`config.mk`:
```
export PLATFORM = asap7
export DESIGN_NAME = johnson_phase_monitor
export DESIGN_NICKNAME = d
export VERILOG_FILES = /design/src/rtl/johnson_phase_monitor.sv
export SDC_FILE = /design/constraint.sdc
export NUM_CORES = 1
export LEC_CHECK = 0
export ABC_AREA = 1
export BUFFER_PORTS_ARGS = -buffer_cell BUFx2_ASAP7_75t_R
export CAP_MARGIN = 40
export CORE_ASPECT_RATIO = 0.75
export CORE_UTILIZATION = 40
export CORNER = BC
export DETAILED_ROUTE_END_ITERATION = 8
export PLACE_DENSITY_LB_ADDON = 0.25
export SLEW_MARGIN = 20
export SYNTH_ARGS = -nofsm -noshare
export SYNTH_HDL_FRONTEND = slang
export SYNTH_SLANG_ARGS = --single-unit
```
`constraint.sdc`:
```
# times in ps, capacitances in fF
create_clock -name clk -period 600 [get_ports clk]
set_input_delay 0 -clock clk [delete_from_list [all_inputs] [get_ports clk]]
set_output_delay 0 -clock clk [all_outputs]
set_load 2 [all_outputs]
```
`src/rtl/johnson_phase_monitor.sv`:
```
// Johnson counter phase monitor: decodes the counter state into a phase index and one-hot strobe,
// tracks successor continuity, reports lock and a saturating error count. Optional macro: JOHNSON_DIR_EN.
module johnson_phase_monitor #(
    parameter int WIDTH      = 4,
    parameter int LOCK_COUNT = 3,
    parameter int ERR_W      = 8
) (
    input  logic                          clk,
    input  logic                          clear,
    input  logic [WIDTH-1:0]              johnson_in,
    input  logic                          valid_in,
    output logic [$clog2(2*WIDTH)-1:0]    phase,
    output logic [2*WIDTH-1:0]            onehot,
    output logic                          phase_valid,
    output logic                          illegal,
    output logic                          seq_err,
    output logic                          locked,
    output logic [ERR_W-1:0]              err_count,
`ifdef JOHNSON_DIR_EN
    output logic                          dir,
`endif
    output logic [1:0]                    dbg_state
);

    localparam int N     = 2 * WIDTH;
    localparam int PW    = $clog2(N);
    localparam int RUN_W = $clog2(LOCK_COUNT + 1);
    localparam logic [WIDTH-1:0] ONES = '1;

    typedef enum logic [1:0] {
        UNLOCKED = 2'd0,
        TRACK    = 2'd1,
        LOCKED   = 2'd2
    } state_e;

    state_e             state_q, state_d;
    logic [RUN_W-1:0]   run_q, run_d;
    logic [PW-1:0]      prev_q, prev_d;
    logic [PW-1:0]      phase_q, phase_d;
    logic [N-1:0]       onehot_q, onehot_d;
    logic               pv_q, pv_d;
    logic               illegal_q, illegal_d;
    logic               seq_err_q, seq_err_d;
    logic [ERR_W-1:0]   err_q, err_d;
    logic               dir_q, dir_d;

    logic               legal;
    logic [PW-1:0]      dec;
    logic               is_fwd, is_rev, step_ok;
    logic [RUN_W-1:0]   run_inc;

    function automatic logic [PW-1:0] succ(input logic [PW-1:0] p);
        succ = (p == PW'(N - 1)) ? '0 : p + 1'b1;
    endfunction

    function automatic logic [PW-1:0] pred(input logic [PW-1:0] p);
        pred = (p == '0) ? PW'(N - 1) : p - 1'b1;
    endfunction

    // Leading run of k ones gives phase k; leading zeros then k trailing ones gives phase N-k.
    always_comb begin
        legal = 1'b0;
        dec   = '0;
        for (int k = 0; k <= WIDTH; k++) begin
            if (johnson_in == ~(ONES >> k)) begin
                legal = 1'b1;
                dec   = PW'(k);
            end
        end
        for (int k = 1; k < WIDTH; k++) begin
            if (johnson_in == (ONES >> (WIDTH - k))) begin
                legal = 1'b1;
                dec   = PW'(N - k);
            end
        end
    end

    always_comb begin
        is_fwd  = (dec == succ(prev_q));
        is_rev  = (dec == pred(prev_q));
        step_ok = 1'b0;
`ifdef JOHNSON_DIR_EN
        // The first tracked step may go either way; afterwards the latched direction rules.
        if (state_q == TRACK && run_q == '0) step_ok = is_fwd || is_rev;
        else                                 step_ok = dir_q ? is_rev : is_fwd;
`else
        step_ok = is_fwd;
`endif
    end

    assign run_inc = run_q + 1'b1;

    always_comb begin
        state_d   = state_q;
        run_d     = run_q;
        prev_d    = prev_q;
        dir_d     = dir_q;
        phase_d   = phase_q;
        onehot_d  = '0;
        pv_d      = 1'b0;
        illegal_d = 1'b0;
        seq_err_d = 1'b0;
        err_d     = err_q;
        if (valid_in) begin
            if (legal) begin
                phase_d  = dec;
                onehot_d = N'(1) << dec;
                pv_d     = 1'b1;
                prev_d   = dec;
            end else begin
                illegal_d = 1'b1;
            end
            case (state_q)
                UNLOCKED: begin
                    if (legal) begin
                        run_d   = '0;
                        state_d = TRACK;
                    end
                end
                TRACK: begin
                    if (!legal) begin
                        run_d   = '0;
                        state_d = UNLOCKED;
                    end else if (step_ok) begin
                        run_d = run_inc;
                        if (run_q == '0) dir_d = is_rev && !is_fwd;
                        if (run_inc == RUN_W'(LOCK_COUNT)) state_d = LOCKED;
                    end else begin
                        run_d = '0;
                    end
                end
                LOCKED: begin
                    if (!legal || !step_ok) begin
                        seq_err_d = 1'b1;
                        run_d     = '0;
                        state_d   = UNLOCKED;
                        if (err_q != '1) err_d = err_q + 1'b1;
                    end
                end
                default: begin
                    run_d   = '0;
                    state_d = UNLOCKED;
                end
            endcase
        end
    end

    always_ff @(posedge clk or posedge clear) begin
        if (clear) begin
            state_q   <= UNLOCKED;
            run_q     <= '0;
            prev_q    <= '0;
            dir_q     <= 1'b0;
            phase_q   <= '0;
            onehot_q  <= '0;
            pv_q      <= 1'b0;
            illegal_q <= 1'b0;
            seq_err_q <= 1'b0;
            err_q     <= '0;
        end else begin
            state_q   <= state_d;
            run_q     <= run_d;
            prev_q    <= prev_d;
            dir_q     <= dir_d;
            phase_q   <= phase_d;
            onehot_q  <= onehot_d;
            pv_q      <= pv_d;
            illegal_q <= illegal_d;
            seq_err_q <= seq_err_d;
            err_q     <= err_d;
        end
    end

    assign phase       = phase_q;
    assign onehot      = onehot_q;
    assign phase_valid = pv_q;
    assign illegal     = illegal_q;
    assign seq_err     = seq_err_q;
    assign locked      = (state_q == LOCKED);
    assign err_count   = err_q;
    assign dbg_state   = state_q;
`ifdef JOHNSON_DIR_EN
    assign dir         = dir_q;
`else
    logic unused_dir;
    assign unused_dir = dir_q;
`endif

endmodule

```
# Yosys cells after proc, flatten, opt, wreduce, memory -nomap -nowiden
# Index checks and enable logic that the tools add are counted.
dict set report op_classes {
  n_eq_ne 17
  n_addsub 3
  n_shift 1
  muxes 35
  n_reduce_logical 9
}
# op n
set op_table {}
lappend op_table {{two-way mux 3 bit} 7}
lappend op_table {{== test 4 bit, second input constant} 4}
lappend op_table {{two-way mux 1 bit} 16}
lappend op_table {{two-way mux 2 bit} 8}
lappend op_table {{two-way mux 8 bit} 2}
lappend op_table {{case mux 2 bit (3 select lines)} 2}
lappend op_table {{adder 8 x 1 -> 8 bit, second input constant} 1}
lappend op_table {{!= test 8 bit, second input constant} 1}
lappend op_table {{<< shifter 1 x 3 -> 8 bit, first input constant} 1}
lappend op_table {{!= test 3 bit, second input constant} 2}
lappend op_table {{AND reduction 5 bit} 1}
lappend op_table {{== test 2 bit, second input constant} 2}
lappend op_table {{== test 4 x 1 -> 1 bit, second input constant} 1}
lappend op_table {{== test 4 x 2 -> 1 bit, second input constant} 1}
lappend op_table {{== test 4 x 3 -> 1 bit, second input constant} 1}
lappend op_table {{logical NOT 4 bit} 1}
lappend op_table {{AND reduction 4 bit} 1}
lappend op_table {{adder 3 x 1 -> 3 bit, second input constant} 1}
lappend op_table {{== test 3 bit} 1}
lappend op_table {{== test 3 bit, second input constant} 1}
lappend op_table {{AND reduction 3 bit} 1}
lappend op_table {{adder 2 x 1 -> 2 bit, second input constant} 1}
lappend op_table {{== test 2 x 1 -> 1 bit, second input constant} 1}
lappend op_table {{logical NOT 1 bit} 2}
lappend op_table {{other kinds (5)} 5}
dict set report totals {
  out_inout_bits 25
  word_cells 73
  ff_bits 26
  input_bits 7
}

# Longest topological paths before layout
# Gate-level depths: netlist of run 1.
dict set report depth {
  word_depth 14
  mapped_depth 13
  mapped_depth_nobuf 12
}

# Worst setup path after synthesis of run 1
# No wires, ideal clock.
dict set report synth_path {
  path_kind {register to register}
  start {reg err_q[0], in the netlist err_count[0]}
  end {reg err_q[4], in the netlist err_count[4]}
  synth_period_minus_slack_ps 215.6
  setup_time_ps 15.4
  arrival_ps 200.1
  setup_slack_ps 384.4
  required_ps 584.6
  n_path_buf 0
  stages_incl_launch_ff 11
  path_cell_list {DFFASRHQNx1 -> NOR2x1 -> AND2x2 -> NAND2x1 -> NOR2x1 -> NAND2x1 -> NOR2x1 -> NAND2x1 -> NAND2x2 -> INVx4 -> OAI21x1}
}
dict set report synth_between {
  elab_chain_len 2
  elab_cells_between_ends 3
  cone_classes {add/sub: 1; eq/ne: 1; reduce/logical: 1}
}
# element line
set synth_lines {}
lappend synth_lines {{start: declaration} 44} ;# logic [ERR_W-1:0] err_q, err_d;
lappend synth_lines {{start signal: assignment} 170} ;# err_q <= err_d;
lappend synth_lines {{branches (longest 2 deep; another with adder 8 x 1 -> 8 bit)} -}
# Several ways; the timed one is not identified.
# A chain may end at the register's enable or synchronous reset.

==> impl_metrics.yaml, run 1 <==
detailed_routing:
  route.detailed.drc: 0
  drt_iter0_markers: 38
  routed_wl_um: 392
  ant_nets: 0
  dr.pass1.iters: 2
  vias: 1569
  wl_per_cell_um: 1.31
  avgViaCountPerCell: 5.23
synthesis:
  ys_warn_count: 1
  yosysUniqueCellTypes: 29
  synth.cell_area_um2: 25.6
  synthCells: 182
  synth_top_area_cell: "DFFASRHQNx1"
  ys_async_sr_fraction_pct: 100
  synth_top_area_share_pct: 38.4
  seq_area_frac_synth_pct: 38.4
  yosys_most_used_dff: "DFFASRHQNx1"
  avgSynthCellArea_um2: 0.141
  synth.area.top_cells: "DFFASRHQNx1, NOR2x1, NAND3x1, INVx1, XOR2x2"
  yosys_register_bits: 26
  synth.most_common_cell: "INVx1"
  synth.top_cells.by_count: "INVx1, DFFASRHQNx1, NOR2x1"
die:
  dieArea_um2: 100
  die_y_um: 8.93
  coreArea_um2: 62.0
  row_count: 25
  num_io_pins: 32
  dieWidth_um: 11.2
  start_util_pct: 41.4
power_and_ir_drop:
  sw_frac_of_total_pct: 44.7
  pwr_density_cell_nw_per_um2: 7960
  worst_ir_drop_vdd_uv: 1910
  p_clk_share_pct: 11.7
  p_total_mw: 0.246
  switchingPower_mw: 0.110
  power.internal_mw: 0.136
  sequentialPowerShare_pct: 35.6
  comb_power_share_pct: 52.6
  p_leak_nw: 15.1
setup_path:
  rr_endpoint: "err_count[4]$_DFFE_PP0P_"
  cp-end-kind: "register"
  path_class: "reg -> reg"
  r2r_slack_ps: 361
  r2r-start: "phase[1]$_DFFE_PP0P_"
  critPathArrivalTime_ps: 264
  crit_start: "phase[1]$_DFFE_PP0P_"
  rr_worst_depth: 9
  required_ps: 625
  endpoint: "err_count[4]$_DFFE_PP0P_"
  crit_fanout: 9
  startpoint_type: "register"
cts:
  cts-buffers-inserted: 3
  ctsLongestPathBuffers: 2
  cts-root-buf: "BUFx2"
  cts_tree: "built"
  cts_resized: 0
  clk_pin_slew_worst_paths_ps: 33
  htreeDepth: 1
  clk-insertion-delay-late_ps: 39
  cts.sinks: 26
sta:
  rsz0062_at_grt: "no"
  fmax_mhz: 4190
  fin_hold_ws_ps: 5.01
  finalHoldViolations: 0
  clock_skew_ps: 4.72
  slew_headroom_pct: 49.9
  min_period_over_period_pct: 39.8
  setup_violations: 0
  setup_tns_ps: 0
  period_needed_ps: 239
  worst_slew_pin_slew_ps: 160
  slew_violations: 0
grt:
  overflow: 0
  grt_pass1_wl_um: 677
  grt_usage_pct: 5.26
  grt_max_degree: 27
  grt_pass1_vias: 1468
placement:
  gp_congestion: 0.515
  port_buffers: 31
  dp_hpwl_um: 310
  place_area_um2: 29.6
layout:
  post-route-cell-area_um2: 30.9
  area_delta_synth_final_pct: 20.6
  nFillCells: 359
  regArea_um2: 9.86
  n_antenna_cell: 0
  finalNetCount: 258
  drive_gt1_share_pct: 33.2
  multi_input_area_um2: 13.1
run_status:
  status: "complete, no violations"
min_path:
  hold_path_class: "in -> async"
flow_run:
  cap_violations: 0
how the worst min path moves through the flow:
stage	slack, ps	startpoint	end
2_1_floorplan	13	johnson_in[2]	onehot[2]$_DFF_PP0_
3_3_place_gp	24	valid_in	onehot[6]$_DFF_PP0_
3_5_place_dp	25	valid_in	onehot[6]$_DFF_PP0_
4_1_cts	4	johnson_in[0]	onehot[0]$_DFF_PP0_
5_1_grt	5	johnson_in[0]	onehot[2]$_DFF_PP0_
6_report	5	clear	err_count[3]$_DFFE_PP0P_
critical path, stage by stage, from the launching register on:
cell and delay (ps):
DFFASRHQNx1 63, NOR2x1 13, XOR2x2 27, XNOR2x1 17
OAI21x1 18, NOR3x2 16, NOR2x2 22, NAND2x2 21
INVx4 12, OAI21x1 10
per-layer routing:
| metal | wire length (µm) | share of wire, % | vias to the layer above | global-route usage [%] |
|---|---|---|---|---|
| M7 | 0 | 0 | - | 0 |
| M2 | 181 | 46 | 845 | 13.6 |
| M6 | 0 | 0 | 0 | 0 |
| M5 | 15 | 3.8 | 0 | 1.81 |
| M4 | 28 | 7.1 | 17 | 2.15 |
| M1 | - | - | 651 | - |
| M3 | 167 | 43 | 56 | 8.45 |
area by class of cell:
type,count,share of cell area (%)
timing repair buffer,45,10.6
tap,50,4.71
inverter,39,5.98
sequential,26,31.9
clock inverter,1,0.236
clock buffer,3,0.707
tie,26,3.68
multi-input combinational,110,42.2
layout by cell type, fill, tap and decap left out, types with 2 or more instances in the layout:
master       synthesis  layout
AND2x2               6       6
AND3x1               6       6
AND4x1               2       2
AO21x1               5       5
AOI21x1              4       4
BUFx2                1      48
DFFASRHQNx1         26      26
INVx1               33      33
INVx2                4       4
INVx4                2       2
NAND2x1             12      12
NAND2x2              7       7
NAND3x1             10      10
NAND3x2              2       2
NOR2x1              26      26
NOR2x2               3       3
OAI21x1             12      12
TIEHIx1              1      26
XOR2x2               9       9
kinds of logic after synthesis:
kind of cell	Yosys count	synth area share, %
AO/OA/AOI/OAI	23	10.1
XOR/XNOR	11	6.99
buffers and inverters	45	10.5
flip-flops	26	38.4
other	1	0.171
AND/OR/NAND/NOR	76	33.8
flip-flops by register name (all words and copies together) (netlist names):
| signal | cells |
|---|---|
| err_count | 8 |
| onehot | 8 |
| phase | 3 |
| dbg_state | 2 |
| run_q | 2 |
| illegal | 1 |
| phase_valid | 1 |
| seq_err | 1 |
timing repair:
action                                 in CTS  in global routing
hold buffers                               14                  0
endpoints found under the hold margin      32                  0
setup buffers                               0                  0
metrics by stage:
stage                     cells  setup slack [ps]  utilization [%]
after floorplan             207               384                -
after global routing        300               353             49.9
after CTS                   300               363             49.9
after global placement      282               370             47.8
final                       300               361             49.9
after detailed placement    282               368             47.8
power by group through the flow:
stage	combinational, mW	clock [mW]	sequential [mW]
finish	0.130	0.0289	0.0877
global route	0.137	0.0314	0.0888
CTS	0.131	0.0300	0.0879
detailed placement	0.129	0	0.0893
global placement	0.129	0	0.0895
floorplan	0.107	0	0.0867
(Power assumes the default switching activity.)
==> inputs of run 2 (changes only) <==
==> constraint.sdc (replaced) <==
# times in ps, capacitances in fF
create_clock -name clk -period 250 [get_ports clk]
set_input_delay 0 -clock clk [delete_from_list [all_inputs] [get_ports clk]]
set_output_delay 0 -clock clk [all_outputs]
set_load 2 [all_outputs]
==> impl_metrics.yaml, run 2 (synthesis results as in run 1) <==
die:
  dieArea_um2: 100
  coreArea_um2: 62.0
  num_io_pins: 32
  dieWidth_um: 11.2
  die_y_um: 8.93
  row_count: 25
  start_util_pct: 41.4
setup_path:
  crit_family: "simple AND/OR/NAND/NOR gates"
  r2r-start: "err_count[1]$_DFFE_PP0P_"
  cp-end-kind: "register"
  r2r_slack_ps: 22
  critPathArrivalTime_ps: 254
  crit_start: "err_count[1]$_DFFE_PP0P_"
  required_ps: 276
  slowest_delay_ps: 58
  crit_buf_inv: 1
  path_class: "reg -> reg"
  crit_fanout: 7
  startpoint_type: "register"
  critPathSlowestCell: "DFFASRHQNx1"
  path_cells: "NOR2x1 -> AND2x2 -> NAND2x1 -> NOR2x1 -> NAND2x1 -> NOR2x1 -> NAND2x1 -> NAND2x2 -> INVx4 -> OAI21x1"
power_and_ir_drop:
  p_clk_share_pct: 13.2
  pwr_density_cell_nw_per_um2: 19400
  worst_ir_drop_vdd_uv: 4960
  comb_power_share_pct: 53.0
  p_leak_nw: 15.6
  sw_frac_of_total_pct: 42.7
  sequentialPowerShare_pct: 33.9
  switchingPower_mw: 0.261
  power.internal_mw: 0.349
sta:
  setup_violations: 0
  worst_slew_pin_slew_ps: 74.3
  finalHoldViolations: 0
  slew_headroom_pct: 76.8
  rsz0062_at_grt: "no"
  slew_violations: 0
  layout_setup_ws_ps: 21.9
  fmax_mhz: 4380
  period_needed_ps: 228
  min_period_over_period_pct: 91.3
  clock_skew_ps: 3.97
  setup_tns_ps: 0
detailed_routing:
  wl_m2_um: 184
  avgViaCountPerCell: 5.15
  route.detailed.drc: 0
  drt_iter0_markers: 33
  wl_per_cell_um: 1.27
  routed_wl_um: 386
  wl_m4_um: 24
  wl_m3_um: 164
  dr.pass1.iters: 3
  vias: 1566
  ant_nets: 0
layout:
  finalNetCount: 262
  n_antenna_cell: 0
  layout_commonest_cell: "BUFx2"
  multi_input_area_um2: 13.1
  final_cell_mix: "BUFx2, INVx1, NOR2x1, DFFASRHQNx1, TIEHIx1"
  nFillCells: 359
  area_delta_synth_final_pct: 22.9
  drive_gt1_share_pct: 34.3
  regArea_um2: 9.86
cts:
  cts_tree: "built"
  htreeDepth: 1
  cts-buffers-inserted: 3
  ctsLongestPathBuffers: 2
  clk_pin_slew_worst_paths_ps: 31
  cts.sinks: 26
  cts-root-buf: "BUFx2"
  cts_setup_buffers: 0
  clk-insertion-delay-late_ps: 37
flow_run:
  cap_violations: 0
grt:
  grt_max_degree: 27
  overflow: 0
  grt_pass1_vias: 1391
  grt_pass1_wl_um: 633
  grt_usage_pct: 4.95
placement:
  port_buffers: 31
  place_ws_ps: 23.6
  dp_hpwl_um: 308
  gp_congestion: 0.514
run_status:
  status: "complete, no violations"
min_path:
  hp-start: "johnson_in[0]"
  hold_path_class: "in -> reg"
==> run 2: cell count changes in the layout (fill, tap and decap cells not counted) <==
cell / change
BUFx12: +1
BUFx2: +1
BUFx3: +2
BUFx8: +1
INVx3: -1
==> run 2: stage by stage <==
step / area (µm²) / hold WS [ps] / total power, mW / utilization, % / std cells
floorplan: 26.7 / 13.4 / 0.466 / - / 207
global placement: 29.8 / 24.5 / 0.531 / 48.1 / 284
detailed placement: 29.8 / 24.2 / 0.532 / 48.1 / 284
CTS: 31.1 / 0.291 / 0.616 / 50.3 / 301
global route: 31.5 / 0.850 / 0.636 / 50.9 / 304
finish: 31.5 / 2.50 / 0.610 / 50.9 / 304
==> run 2: final timing paths <==
path	endpoint	cells after the start
max in group asynchronous	onehot[6]$_DFF_PP0_	6
worst max register to register	err_count[6]$_DFFE_PP0P_	10
worst min-delay path	onehot[4]$_DFF_PP0_	3
min in group asynchronous	err_count[1]$_DFFE_PP0P_	5
worst max-delay path	err_count[6]$_DFFE_PP0P_	10
worst min register to register	err_count[3]$_DFFE_PP0P_	1
==> run 2: what timing repair did <==
action / 4_1_cts / 5_1_grt
endpoints found under the setup margin: 0 / 0
resized for setup: 0 / 0
hold buffers: 13 / 2
hold endpoints to repair: 18 / 8
==> run 2: worst reg2reg max path: cells and delay by family (launching register included) <==
family,cells,stage delay [ps]
and+or+nand+nor,8,136
AOI/OAI and AO/OA,1,10
DFF,1,58
buffers and inverters,1,12
==> run 2: layout make-up <==
cell class	count	area share, %
Multi-Input combinational cell	110	41.4
Sequential cell	26	31.3
Timing Repair Buffer	49	11.9
Inverter	39	5.87
Tap cell	50	4.63
Tie cell	26	3.61
Clock buffer	4	1.25
==> run 2: power by group through the flow <==
stage / combinational (mW) / sequential, mW / clock [mW]
after floorplan: 0.258 / 0.208 / 0
after global placement: 0.320 / 0.211 / 0
after detailed placement: 0.321 / 0.211 / 0
after CTS: 0.325 / 0.207 / 0.0836
after global routing: 0.339 / 0.210 / 0.0871
final: 0.323 / 0.207 / 0.0803
==> run 2: routing by layer <==
metal | share of wire, % | track usage, % | up-vias
M1 | - | - | 660
M2 | 48 | 13.0 | 839
M3 | 42 | 7.91 | 50
M4 | 6.2 | 2.15 | 17
M5 | 3.1 | 1.46 | 0
M6 | 0 | 0 | 0
M7 | 0 | 0 | -
==> inputs of run 3 (changes only) <==
--- a/config.mk
+++ b/config.mk
@@ -8,8 +8,10 @@
 export ABC_AREA = 1
 export BUFFER_PORTS_ARGS = -buffer_cell BUFx2_ASAP7_75t_R
 export CAP_MARGIN = 40
+export CELL_PAD_IN_SITES_DETAIL_PLACEMENT = 1
+export CELL_PAD_IN_SITES_GLOBAL_PLACEMENT = 2
 export CORE_ASPECT_RATIO = 0.75
-export CORE_UTILIZATION = 40
+export CORE_UTILIZATION = 38
 export CORNER = BC
 export DETAILED_ROUTE_END_ITERATION = 8
 export PLACE_DENSITY_LB_ADDON = 0.25
==> impl_metrics.yaml, run 3 (synthesis results as in run 1) <==
run_status:
  status: "complete, no violations"
sta:
  rsz0062_at_grt: "no"
  setup_tns_ps: 0
  period_needed_ps: 230
  min_period_over_period_pct: 91.8
  layout_setup_ws_ps: 20.4
  setup_violations: 0
  finalHoldViolations: 0
  worst_slew_pin_slew_ps: 84.7
  slew_headroom_pct: 73.5
  slew_violations: 0
  clock_skew_ps: 3.14
  fmax_mhz: 4360
die:
  die_y_um: 9.12
  row_count: 26
  start_util_pct: 38.7
  coreArea_um2: 66.3
  num_io_pins: 32
  dieWidth_um: 11.5
  dieArea_um2: 105
cts:
  holdBufCountCts: 14
  htreeDepth: 1
  cts-root-buf: "BUFx2"
  clk_pin_slew_worst_paths_ps: 30
  clk-insertion-delay-late_ps: 36
  cts_tree: "built"
  cts-buffers-inserted: 3
  cts_resized: 0
  cts.sinks: 26
  cts_setup_buffers: 0
  ctsLongestPathBuffers: 2
grt:
  grt_pass1_wl_um: 738
  grt_usage_pct: 5.45
  grt_pass1_vias: 1579
  overflow: 0
  grt_max_degree: 27
placement:
  place_ws_ps: 23.4
  gp_congestion: 0.499
  place_area_um2: 29.9
  dp_hpwl_um: 332
  port_buffers: 31
detailed_routing:
  ant_nets: 0
  wl_m4_um: 21
  wl_m3_um: 197
  routed_wl_um: 416
  route.detailed.drc: 0
  wl_per_cell_um: 1.36
  dr.pass1.iters: 2
  drt_iter0_markers: 22
  wl_m2_um: 184
  avgViaCountPerCell: 5.16
  vias: 1579
layout:
  post-route-cell-area_um2: 31.4
  drive_gt1_share_pct: 34.3
  final_cell_mix: "BUFx2, INVx1, NOR2x1, DFFASRHQNx1, TIEHIx1"
  area_delta_synth_final_pct: 22.4
  nFillCells: 461
  n_antenna_cell: 0
  finalNetCount: 263
  layout_commonest_cell: "BUFx2"
setup_path:
  slowest_delay_ps: 57
  critPathSlowestCell: "DFFASRHQNx1"
  crit_cells: 10
  rr_worst_depth: 10
  crit_buf_inv: 1
  crit_family: "simple AND/OR/NAND/NOR gates"
  cp-end-kind: "register"
  required_ps: 273
  path_class: "reg -> reg"
  r2r-start: "err_count[1]$_DFFE_PP0P_"
  rr_endpoint: "err_count[4]$_DFFE_PP0P_"
  crit_fanout: 7
  critPathArrivalTime_ps: 253
  path_cells: "NOR2x1 -> AND2x2 -> NAND2x1 -> NOR2x1 -> NAND2x1 -> NOR2x1 -> NAND2x1 -> NAND2x2 -> INVx4 -> OAI21x1"
  r2r_slack_ps: 20
  startpoint_type: "register"
min_path:
  hold_path_class: "in -> async"
power_and_ir_drop:
  pwr_density_cell_nw_per_um2: 18800
  p_leak_nw: 15.4
  worst_ir_drop_vdd_uv: 3940
flow_run:
  cap_violations: 0
-- run 3: metal layers --
layer  up-vias  track usage (%)  share of wire, %
M1         661                -                 -
M2         852             12.7                44
M3          47             10.5                47
M4          19             1.58               5.0
M5           0             1.65               3.4
M6           0                0                 0
M7           -                0                 0
-- run 3: worst min-delay path, stage by stage --
cell   delay [ps]
BUFx2          10
BUFx2          12
BUFx2          12
INVx1          33
-- run 3: cell type report --
cell class              instances  area, µm²  share of cell area, %
tie cells                      26       1.14                   3.62
multi-input cells             110       13.1                   41.6
repair buffers                 50       3.75                   11.9
well taps                      52       1.52                   4.83
inverters                      39       1.85                   5.90
flip-flops and latches         26       9.86                   31.4
clock buffers                   3      0.219                  0.697
-- run 3: how the worst max path moves through the flow --
stage	start	end	slack, ps
after floorplan	err_count[0]$_DFFE_PP0P_	err_count[4]$_DFFE_PP0P_	34
after global placement	err_count[1]$_DFFE_PP0P_	err_count[3]$_DFFE_PP0P_	27
after detailed placement	err_count[1]$_DFFE_PP0P_	err_count[1]$_DFFE_PP0P_	23
after CTS	err_count[1]$_DFFE_PP0P_	err_count[5]$_DFFE_PP0P_	19
after global routing	err_count[1]$_DFFE_PP0P_	err_count[3]$_DFFE_PP0P_	8
final	err_count[1]$_DFFE_PP0P_	err_count[4]$_DFFE_PP0P_	20
-- run 3: metrics by stage --
stage / utilization (%) / hold WS (ps) / power (mW) / std cells
final: 47.3 / 1.34 / 0.590 / 306
after global routing: 47.3 / 3.61 / 0.618 / 306
after CTS: 46.9 / 0.801 / 0.597 / 303
after detailed placement: 45.0 / 25.7 / 0.532 / 286
after global placement: 45.0 / 24.9 / 0.530 / 286
after floorplan: - / 13.4 / 0.466 / 207
-- run 3: power by group --
group	total (mW)	leakage, nW	switching [mW]	internal, mW
Sequential	0.207	2.79	0.0372	0.169
Clock	0.0607	0.130	0.0442	0.0165
Combinational	0.323	12.5	0.178	0.145
Total	0.590	15.4	0.260	0.331
